## src/rtl/alu_arbiter_pkg.sv

```systemverilog
// alu_arbiter_pkg: shared ALU op codes, FSM state encoding and flag bit positions for the ALU arbiter.
package alu_arbiter_pkg;

    localparam int ALU_W = 16;

    localparam logic [3:0] OP_ADD = 4'h0;
    localparam logic [3:0] OP_SUB = 4'h1;
    localparam logic [3:0] OP_MUL = 4'hB;

    localparam int FLAG_Z = 0;
    localparam int FLAG_C = 1;
    localparam int FLAG_V = 2;

    typedef enum logic [1:0] {
        IDLE    = 2'd0,
        ISSUE   = 2'd1,
        CAPTURE = 2'd2,
        RESP    = 2'd3
    } state_t;

    function automatic logic [2:0] pack_flags(input logic v, input logic c, input logic z);
        logic [2:0] f;
        f = '0;
        f[FLAG_V] = v;
        f[FLAG_C] = c;
        f[FLAG_Z] = z;
        return f;
    endfunction

endpackage

```

## src/rtl/alu_arbiter_rr.sv

```systemverilog
// alu_arbiter_rr: combinational round-robin pick; first set request at or after ptr wins.
module alu_arbiter_rr #(
    parameter int NUM_REQ = 4,
    parameter int IW = $clog2(NUM_REQ)
) (
    input  logic [NUM_REQ-1:0] req,
    input  logic [IW-1:0]      ptr,
    output logic [NUM_REQ-1:0] grant,
    output logic [IW-1:0]      idx,
    output logic               any
);

    int c;
    logic [IW-1:0] ci;

    always_comb begin
        grant = '0;
        idx = '0;
        any = 1'b0;
        c = 0;
        ci = '0;
        for (int k = 0; k < NUM_REQ; k++) begin
            c = int'(ptr) + k;
            c = (c >= NUM_REQ) ? c - NUM_REQ : c;
            ci = IW'(c);
            if (!any && req[ci]) begin
                grant[ci] = 1'b1;
                idx = ci;
                any = 1'b1;
            end
        end
    end

endmodule

```

## src/rtl/alu_arbiter.sv

```systemverilog
// alu_arbiter: round-robin share of one registered ALU among NUM_REQ requesters, one op in flight.
// Define ALU_ARB_STATS_EN to add saturating per-requester response counters on stat_count.
module alu_arbiter
    import alu_arbiter_pkg::*;
#(
    parameter int NUM_REQ = 4,
    parameter int W = ALU_W
) (
`ifdef ALU_ARB_STATS_EN
    output logic [NUM_REQ*16-1:0] stat_count,
`endif
    input  logic                 clk,
    input  logic                 reset_n,
    input  logic [NUM_REQ-1:0]   req_valid,
    output logic [NUM_REQ-1:0]   req_ready,
    input  logic [NUM_REQ*W-1:0] req_a,
    input  logic [NUM_REQ*W-1:0] req_b,
    input  logic [NUM_REQ*4-1:0] req_op,
    output logic [NUM_REQ-1:0]   rsp_valid,
    input  logic [NUM_REQ-1:0]   rsp_ready,
    output logic [W-1:0]         rsp_result,
    output logic [2:0]           rsp_flags,
    output logic                 alu_enable,
    output logic [W-1:0]         alu_a,
    output logic [W-1:0]         alu_b,
    output logic [3:0]           alu_op_code,
    input  logic [W-1:0]         alu_result,
    input  logic                 alu_zero_flag,
    input  logic                 alu_carry_flag,
    input  logic                 alu_overflow_flag
);

    localparam int IW = $clog2(NUM_REQ);

    state_t state_q, state_d;
    logic [IW-1:0] rr_q, rr_d;
    logic [IW-1:0] gnt_q, gnt_d;
    logic [W-1:0] alu_a_q, alu_a_d;
    logic [W-1:0] alu_b_q, alu_b_d;
    logic [3:0] alu_op_q, alu_op_d;
    logic [W-1:0] result_q, result_d;
    logic [2:0] flags_q, flags_d;

    logic [NUM_REQ-1:0] arb_grant;
    logic [IW-1:0] arb_idx;
    logic arb_any;

    alu_arbiter_rr #(.NUM_REQ(NUM_REQ), .IW(IW)) u_rr (
        .req   (req_valid),
        .ptr   (rr_q),
        .grant (arb_grant),
        .idx   (arb_idx),
        .any   (arb_any)
    );

    logic rsp_hs;
    assign rsp_hs = (state_q == RESP) && rsp_ready[gnt_q];

    always_comb begin
        state_d = state_q;
        rr_d = rr_q;
        gnt_d = gnt_q;
        alu_a_d = alu_a_q;
        alu_b_d = alu_b_q;
        alu_op_d = alu_op_q;
        result_d = result_q;
        flags_d = flags_q;
        case (state_q)
            IDLE: begin
                if (arb_any) begin
                    alu_a_d = req_a[arb_idx*W +: W];
                    alu_b_d = req_b[arb_idx*W +: W];
                    alu_op_d = req_op[arb_idx*4 +: 4];
                    gnt_d = arb_idx;
                    rr_d = (int'(arb_idx) == NUM_REQ - 1) ? '0 : arb_idx + 1'b1;
                    state_d = ISSUE;
                end
            end
            ISSUE: state_d = CAPTURE;
            CAPTURE: begin
                result_d = alu_result;
                flags_d = pack_flags(alu_overflow_flag, alu_carry_flag, alu_zero_flag);
                state_d = RESP;
            end
            default: state_d = rsp_hs ? IDLE : RESP;
        endcase
    end

    always_ff @(posedge clk or negedge reset_n) begin
        if (!reset_n) begin
            state_q <= IDLE;
            rr_q <= '0;
            gnt_q <= '0;
            alu_a_q <= '0;
            alu_b_q <= '0;
            alu_op_q <= '0;
            result_q <= '0;
            flags_q <= '0;
        end else begin
            state_q <= state_d;
            rr_q <= rr_d;
            gnt_q <= gnt_d;
            alu_a_q <= alu_a_d;
            alu_b_q <= alu_b_d;
            alu_op_q <= alu_op_d;
            result_q <= result_d;
            flags_q <= flags_d;
        end
    end

    assign req_ready = (state_q == IDLE) ? arb_grant : '0;
    assign rsp_valid = (state_q == RESP) ? (NUM_REQ'(1) << gnt_q) : '0;
    assign alu_enable = (state_q == ISSUE);
    assign alu_a = alu_a_q;
    assign alu_b = alu_b_q;
    assign alu_op_code = alu_op_q;
    assign rsp_result = result_q;
    assign rsp_flags = flags_q;

`ifdef ALU_ARB_STATS_EN
    logic [NUM_REQ*16-1:0] stat_q, stat_d;

    always_comb begin
        stat_d = stat_q;
        if (rsp_hs && stat_q[gnt_q*16 +: 16] != 16'hFFFF)
            stat_d[gnt_q*16 +: 16] = stat_q[gnt_q*16 +: 16] + 16'd1;
    end

    always_ff @(posedge clk or negedge reset_n) begin
        if (!reset_n) stat_q <= '0;
        else stat_q <= stat_d;
    end

    assign stat_count = stat_q;
`endif

endmodule

```

## config.mk

```make
export PLATFORM = asap7
export DESIGN_NAME = alu_arbiter
export DESIGN_NICKNAME = d
export VERILOG_FILES = /design/src/rtl/alu_arbiter_pkg.sv /design/src/rtl/alu_arbiter_rr.sv /design/src/rtl/alu_arbiter.sv
export SDC_FILE = /design/constraint.sdc
export NUM_CORES = 1
export LEC_CHECK = 0
export ABC_AREA = 1
export ABC_CLOCK_PERIOD_IN_PS = 590
export BUFFER_PORTS_ARGS = -buffer_cell BUFx2_ASAP7_75t_R
export CORE_AREA = 0.8 0.8 17.1 10.8
export CORNER = WC
export CTS_BUF_LIST = BUFx4_ASAP7_75t_R BUFx8_ASAP7_75t_R
export DETAILED_ROUTE_END_ITERATION = 10
export DIE_AREA = 0 0 17.9 11.6
export GPL_TIMING_DRIVEN = 1
export MAX_ROUTING_LAYER = M5
export PLACE_DENSITY = 0.82
export SYNTH_ARGS = -nofsm -noshare
export SYNTH_HDL_FRONTEND = slang
export SYNTH_SLANG_ARGS = --single-unit
```

## constraint.sdc

```tcl
# times in ps, capacitances in fF
create_clock -name clk -period 590 [get_ports clk]
set_input_delay 147.5 -clock clk [delete_from_list [all_inputs] [get_ports clk]]
set_output_delay 147.5 -clock clk [all_outputs]
set_load 3 [all_outputs]
```

-- After elaboration in Yosys (flattened, before gate mapping)
Cells that the tools add are included.
- $add $sub $neg: 8
- $mul: 0
- divide/modulo/power cells: 0
- $lt $le $gt $ge: 13
- equal/unequal tests: 5
- shift-type cells: 4
- multiplexer cells: 40
- bitwise logic cells: 3
- reduce and logical (&&, ||, !) cells: 13
- operators by type and width (operator ; number):
    64-bit by 7-bit indexed part select with 16-bit output ; 2
    4-bit 2-to-1 mux ; 6
    2-bit 2-to-1 mux ; 11
    16-bit by 5-bit indexed part select with 4-bit output ; 1
    2-bit by 3-bit less-than comparator with 1-bit output (second input constant) ; 5
    1-bit 2-to-1 mux ; 13
    4-bit bitwise OR ; 3
    1-bit binary-select mux with 2-bit select ; 5
    3-bit greater-or-equal comparator (second input constant) ; 3
    1-bit demux with 2-bit select ; 4
    2-bit by 1-bit greater-or-equal comparator with 1-bit output (second input constant) ; 4
    1-bit logical AND ; 8
    2-bit by 1-bit subtractor with 2-bit output (second input constant) ; 4
    2-bit by 2-bit adder with 3-bit output (second input constant) ; 2
    2-bit one-hot mux with 3 select lines ; 1
    2-bit by 1-bit == test with 1-bit output (second input constant) ; 2
    2-bit == test (second input constant) ; 2
    1-bit by 2-bit << shifter with 4-bit output (first input constant) ; 1
    2-bit by 1-bit adder with 3-bit output (second input constant) ; 1
    2-bit by 3-bit greater-or-equal comparator with 1-bit output (second input constant) ; 1
    1-bit logical NOT ; 3
    2-bit by 1-bit adder with 2-bit output (second input constant) ; 1
    2-bit logical NOT ; 1
    2-bit inequality test (second input constant) ; 1
    2-bit AND reduction ; 1
- register bits after elaboration: 61
- latch bits: 0
- bits in writable memories: 0
- bits in read-only memories: 0
- input port bits: 173
- logic and storage cells: 94
- memories: 0

-- Longest topological paths before layout
Gate-level depths: netlist of the first run.
- word-level depth: 16
- mapped depth: 14
- gate-level depth less buffers: 11

-- By module
Synthesis of the first run repeated with hierarchy kept, for this count alone.
- cells, all modules: 588
- area, all modules: 72.915 µm²
- by module, submodules not included (module ; times used ; cells an instance ; area an instance (µm²) ; sequential area each (µm²)):
    alu_arbiter ; 1 ; 507 ; 64.079 ; 23.124
    alu_arbiter_rr ; 1 ; 81 ; 8.835 ; 0.000

-- Worst setup path after synthesis of the first run
Ideal clock, no wire load.
- path type: flip-flop to output port
- start point: register rr_q[0]
- end point: output port req_ready[2]
- data arrival time: 518.3 ps
- required time: 442.5 ps
- path slack: -75.8 ps
- cell stages (with the launch flop): 11
- path buffers: 2
- path through: DFFASRHQNx1 INVx2 BUFx3 NAND2x1 AOI21x1 NOR2x1 NAND3x1 NAND3x2 NAND3x2 BUFx2 NOR2x1
- longest elaborated chain between the ends: 15
- elaborated cells between the ends (all ways): 60
- classes of those cells: 7 x add/sub; 12 x order compare; 28 x mux; 3 x bitwise; 10 x reduce/logical
- RTL lines (what ; line ; RTL):
    start: declaration ; alu_arbiter.sv:36 ; logic [IW-1:0] rr_q, rr_d;
    start signal: assignment ; alu_arbiter.sv:101 ; rr_q <= rr_d;
    branches (longest 13 deep; another with 2-bit by 1-bit adder with 3-bit output) ; - ;
    4-bit 2-to-1 mux (*) ; alu_arbiter_rr.sv:26 ; if (!any && req[ci]) begin
    4-bit 2-to-1 mux (*) ; alu_arbiter.sv:111 ; assign req_ready = (state_q == IDLE) ? arb_grant : '0;
    end: declaration ; alu_arbiter.sv:15 ; output logic [NUM_REQ-1:0] req_ready,
Mark *: on every way between the ends. The select of a mux whose other input is x is not followed.

-- Worst setup path after layout of the first run
- start point: register rr_q[0]
- end point: output port req_ready[1]
The elaborated chain is that of the path after synthesis.

==> results of run 1 <==
metal layers:
layer / up-vias / wire length (um)
M1: 2632 / -
M2: 3419 / 718
M6: 0 / 0
M7: - / 0
M4: 130 / 290
M3: 491 / 790
M5: 0 / 111
cell families after synthesis:
family | after synthesis | share of synthesized area [%]
flip-flops | 61 | 32.2
XOR/XNOR | 2 | 0.447
AO/OA/AOI/OAI | 190 | 29.9
AND/OR/NAND/NOR | 182 | 23.8
buffers and inverters | 182 | 13.5
other | 1 | 0.0610
repair_timing:
action / 4_1_cts / 5_1_grt
pin swaps: 10 / 9
gates cloned: 6 / 1
endpoints found under the setup margin: 41 / 44
gates resized for setup: 40 / 10
setup buffers: 24 / 13
worst max path at each step:
stage                 startpoint           end  slack, ps
global placement    req_valid[3]  req_ready[1]        -37
detailed placement  req_valid[3]  req_ready[1]        -40
CTS                      rr_q[0]  req_ready[1]       -120
global route             rr_q[0]  req_ready[1]       -139
floorplan                rr_q[0]  req_ready[2]        -20
finish                   rr_q[0]  req_ready[1]       -113
through the flow:
stage,area [um2],util (%)
after floorplan,75.0,-
final,105,64.6
after detailed placement,97.3,59.9
after global placement,97.3,59.9
after global routing,105,64.6
after CTS,103,63.4
cells in the final DEF, fill, tap and decap left out, types with 2 or more instances in the layout:
master	count
DFFASRHQNx1	61
NAND2x2	9
INVx2	2
INVx5	3
OA21x2	3
BUFx4f	2
AND4x1	3
AOI21x1	79
INVx3	4
BUFx6f	36
BUFx4	9
NAND2x1	4
AND2x2	9
TIEHIx1	61
NAND3x2	5
BUFx2	275
OAI21x1	82
AND3x1	61
AO21x1	24
NOR2x1	84
INVx1	140
OR3x1	2
BUFx12f	6
NOR2x2	2
BUFx3	23
sequential cells by signal (all words and copies together), names as in the netlist:
register,flops
alu_op_code,4
alu_b,16
rsp_result,16
state_q,2
rsp_flags,3
rr_q,2
gnt_q,2
alu_a,16
cell type report:
class	instances	share of cell area (%)
multi-input combinational	375	38.0
tap	74	2.06
sequential	61	22.1
inverter	143	6.02
clock buffer	9	0.876
timing repair buffer	343	27.9
tie	61	2.55
clock inverter	7	0.584
==> impl_metrics.yaml, run 1 <==
run:
  max_cap_violations: 0
cts:
  cts_root_buf: "BUFx4"
  tritoncts: "built"
  cts.sinks: 61
  clock_latency_ps: 90
  cts_made_buffers: 9
  hold_buffers: 0
  clk_pin_slew_ps: 34
  htreeDepth: 3
  cts.path.max_buffers: 2
sta:
  rsz0062_at_grt: "true"
  fin_crit_ps: 703
  finClkSkew_ps: 6.00
  hold_violations: 0
  worstMarginPinSlew_ps: 200
  max_freq_ghz: 1.42
  fin_tns_setup_ps: -1906
  fin_crit_sh_pct: 119
  relSlewSlack_pct: 37.6
  setup_ws_ps: -113
  holdWs_ps: 74.2
  maxSlewViolCount: 0
  setup_violations: 42
finish:
  stdcell_count: 1073
  layout-drive-gt1-share_pct: 39.5
  multi_input_area_um2: 39.8
  fillers: 898
  nNetsFinal: 1167
  diodes: 0
  syn_to_final_growth_pct: 46.1
  seq_area_um2: 23.1
yosys:
  yosysTopAreaCellShare_pct: 32.2
  ys_async_sr_fraction_pct: 100
  synth_largest_area_cell: "DFFASRHQNx1"
  ys_ff_latch: 61
  ys_top_cells_by_count: "142 x INVx1, 86 x NOR2x1, 82 x OAI21x1"
  synth.avg_cell_area_um2: 0.116
  syn_inst: 618
  synth_cell_types: 28
  yosysSeqAreaShare_pct: 32.2
  ys_dominant_reg_cell: "DFFASRHQNx1"
  netlist_area_um2: 71.7
  yosysMostFrequentCell: "INVx1"
  ys_top_cells_by_area: "DFFASRHQNx1 32%, OAI21x1 13%, AOI21x1 13%"
  synth.yosys.warnings: 1
grt:
  m2_usage_pct: 27.5
  gr-total-overflow: 0
  use_m4_pct: 4.72
  grt_pass1_vias: 6544
  grt_max_degree: 41
  grt_usage_pct: 14.8
  grt_first_pass_wirelength_mm: 3.06
  grt-busiest-layer: "M2"
  use_m3_pct: 20.1
worst_setup_path:
  cp_num_cells: 11
  cp-end-kind: "output port"
  r2r_start: "rr_q[0]"
  r2r-end: "alu_a[10]"
  required_ps: 443
  path_class: "reg2out"
  critPathTopFamily: "buffers and inverters"
  worst-path-buf-inv: 4
  worstPathArrival_ps: 555
  path_cells: "BUFx6f -> BUFx6f -> XNOR2x2 -> OAI21x1 -> NAND2x2 -> NAND2x1 -> INVx1 -> AO21x2 -> AO21x1 -> NOR2x1 -> BUFx3"
  cpMostUsedCell: "BUFx6f"
  critPathMaxStageDelay_ps: 98
  rrSetupSlack_ps: -52
  crit_path_top_delay_cell: "DFFASRHQNx1"
  worstRegToRegCells: 16
  crit_path_start_kind: "flop"
  crit_fanout: 8
drt:
  drc: 0
  wirelength_mm: 1.91
  via_per_inst: 6.22
  ant_nets: 0
  drtIter0Drc: 111
  vias: 6672
  wl_per_cell_um: 1.78
  firstDrtPassIters: 4
floorplan:
  die_h_um: 11.6
  die_area_um2: 208
  ios: 237
  die_x_um: 17.9
  coreArea_um2: 162
  initial_core_util_pct: 44.2
  rows: 37
place:
  dp_slack_ps: -40.3
  dp_cells: 1014
  dp_hpwl_mm: 1.49
  io_buffers: 236
  place_congestion: 0.617
hold_path:
  hold_path_class: "in2async"
status:
  violations: "setup timing"
  status: "finished with violations"
Power of run 1 is not shown: default switching activity piles up to over one toggle a cycle in this logic, so the estimate is an artifact.
==> inputs of run 2 (changes only) <==
--- a/config.mk
+++ b/config.mk
@@ -6,16 +6,16 @@
 export NUM_CORES = 1
 export LEC_CHECK = 0
 export ABC_AREA = 1
-export ABC_CLOCK_PERIOD_IN_PS = 590
+export ABC_CLOCK_PERIOD_IN_PS = 810
 export BUFFER_PORTS_ARGS = -buffer_cell BUFx2_ASAP7_75t_R
-export CORE_AREA = 0.8 0.8 17.1 10.8
+export CORE_AREA = 0.8 0.8 15.7 10
 export CORNER = WC
 export CTS_BUF_LIST = BUFx4_ASAP7_75t_R BUFx8_ASAP7_75t_R
 export DETAILED_ROUTE_END_ITERATION = 10
-export DIE_AREA = 0 0 17.9 11.6
+export DIE_AREA = 0 0 16.5 10.8
 export GPL_TIMING_DRIVEN = 1
 export MAX_ROUTING_LAYER = M5
-export PLACE_DENSITY = 0.82
+export PLACE_DENSITY = 0.91
 export SYNTH_ARGS = -nofsm -noshare
 export SYNTH_HDL_FRONTEND = slang
 export SYNTH_SLANG_ARGS = --single-unit
==> constraint.sdc (replaced) <==
# times in ps, capacitances in fF
create_clock -name clk -period 810 [get_ports clk]
set_input_delay 202.5 -clock clk [delete_from_list [all_inputs] [get_ports clk]]
set_output_delay 202.5 -clock clk [all_outputs]
set_load 3 [all_outputs]
==> run 2 against run 1 <==
Effect of this change:
- the run now ends clean
- largest cell class unchanged
- sequential cell count did not move
- clock skew rose by 1.7 ps
- register-to-register slack improved by 160 ps
- via count fell by 3.9%
- first-iteration DRC count fell by 0.90%
- non-clock buffer count fell by 85
- worst hold slack improved by 28 ps
- worst setup slack improved by 130 ps
- count of clock-buffer cells in the layout did not move
- sequential share of layout area rose by 2.6 points
- routed wire length fell by 8.6%
==> impl_metrics.yaml, run 2 (synthesis results as in run 1) <==
place:
  dp_cells: 957
  dpl_cell_area_um2: 91.5
  dp_hpwl_mm: 1.40
  place_congestion: 0.596
  io_buffers: 236
cts:
  cts.sinks: 61
  clk_pin_slew_ps: 40
  hold_buffers: 0
  cts_root_buf: "BUFx4"
  htreeDepth: 3
  cts.path.max_buffers: 2
  clock_latency_ps: 93
  cts_made_buffers: 9
  tritoncts: "built"
finish:
  diodes: 0
  final_common_cell: "BUFx2"
  nNetsFinal: 1081
  syn_to_final_growth_pct: 31.0
  fillers: 713
  layout-drive-gt1-share_pct: 32.5
  stdcell_count: 981
  postLayoutCoreUtil_pct: 68.9
  seq_area_um2: 23.1
  fin_area_um2: 93.9
  multi_input_area_um2: 38.8
  final_cell_mix: "245 x BUFx2, 142 x INVx1, 86 x NOR2x1"
sta:
  maxSlewViolCount: 0
  setup_violations: 0
  fin_crit_sh_pct: 97.5
  hold_violations: 0
  max_freq_ghz: 1.27
  relSlewSlack_pct: 25.0
  fin_crit_ps: 790
  rsz0062_at_grt: "true"
  worstMarginPinSlew_ps: 240
  finClkSkew_ps: 7.70
drt:
  m4WireLength_um: 309
  drtIter0Drc: 110
  wirelength_mm: 1.75
  ant_nets: 0
  wl_m2_um: 604
  drc: 0
  m3_length_um: 739
  wl_per_cell_um: 1.78
  vias: 6409
  firstDrtPassIters: 3
  via_per_inst: 6.53
floorplan:
  ios: 237
  rows: 34
  die_h_um: 10.8
  die_area_um2: 178
  initial_core_util_pct: 52.6
  die_x_um: 16.5
  coreArea_um2: 136
worst_setup_path:
  crit_fanout: 11
  crit_path_top_delay_cell: "DFFASRHQNx1"
  cpMostUsedCell: "NAND3x2"
  critPathTopFamily: "simple AND/OR/NAND/NOR gates"
  crit_path_start_kind: "flop"
  path_class: "reg2out"
  worstPathArrival_ps: 588
  required_ps: 608
  cp-end-kind: "output port"
  worst-path-buf-inv: 3
  rrSetupSlack_ps: 109
  worstRegToRegCells: 14
  r2r_start: "rr_q[0]"
  r2r-end: "alu_a[7]"
  path_cells: "BUFx4f -> XOR2x2 -> OAI21x1 -> NAND2x2 -> NAND3x1 -> NAND3x2 -> BUFx6f -> NAND3x2 -> NOR2x1 -> BUFx2"
  critPathMaxStageDelay_ps: 109
hold_path:
  hold_path_end: "rsp_result[2]"
  min_from: "rsp_result[2]"
  whs_path_depth: 2
  hold_path_class: "reg2reg"
grt:
  gr-total-overflow: 0
  grt_first_pass_wirelength_mm: 2.79
  grt_usage_pct: 15.9
  grt_max_degree: 55
  grt_pass1_vias: 6028
run:
  max_cap_violations: 0
status:
  status: "completed"
[run 2: cell types whose count changed in the layout (fill, tap and decap cells not counted), sizes merged]
cell   previous run  this run
BUF             352       267
NAND2            13        12
[run 2: repair_timing]
| action | CTS | global route |
|---|---|---|
| pin swaps | 0 | 2 |
| setup endpoints to repair | 2 | 2 |
| endpoints found under the hold margin | 0 | 0 |
| setup buffers | 2 | 6 |
| gates resized for setup | 1 | 1 |
[run 2: worst reg2reg max path, stage delays in order (launching register included)]
cell	delay (ps)
DFFASRHQNx1	109
BUFx4f	54
NAND2x1	51
AOI21x1	34
INVx1	31
NAND2x1	22
NOR3x1	42
NAND3x2	23
BUFx6f	34
BUFx2	34
NAND2x2	24
BUFx6f	62
AND3x1	103
NOR2x1	24
AOI21x1	22
[run 2: cell type report]
type	count	area share (%)
Sequential cell	61	24.6
Clock inverter	7	0.776
Tap cell	68	2.11
Timing Repair Buffer	258	20.7
Inverter	143	6.67
Tie cell	61	2.84
Clock buffer	9	0.978
Multi-Input combinational cell	374	41.3
[run 2: metrics by stage]
stage / TNS [ps] / hold WS [ps] / setup WS [ps]
after global placement: 0 / 101 / 59.6
final: 0 / 102 / 19.9
after detailed placement: 0 / 102 / 50.9
after floorplan: 0 / 96.0 / 67.4
after global routing: -11.1 / 104 / -6.08
after CTS: 0 / 102 / 4.41
[run 2: worst max-delay path by stage]
stage                      start      endpoint  slack, ps  cells past startpoint
floorplan           req_valid[0]  req_ready[2]         67                      8
global placement    req_valid[2]  req_ready[1]         60                     10
detailed placement  req_valid[2]  req_ready[1]         51                     10
CTS                      rr_q[0]  req_ready[1]          4                      9
global route             rr_q[0]  req_ready[1]         -6                      9
finish                   rr_q[0]  req_ready[2]         20                     10
[run 2: layer usage]
layer	track usage, %	share of wire, %
M7	-	0
M6	-	0
M5	3.69	5.3
M4	4.38	18
M3	21.8	42
M2	30.5	35
Power of run 2 is left out for the same reason.
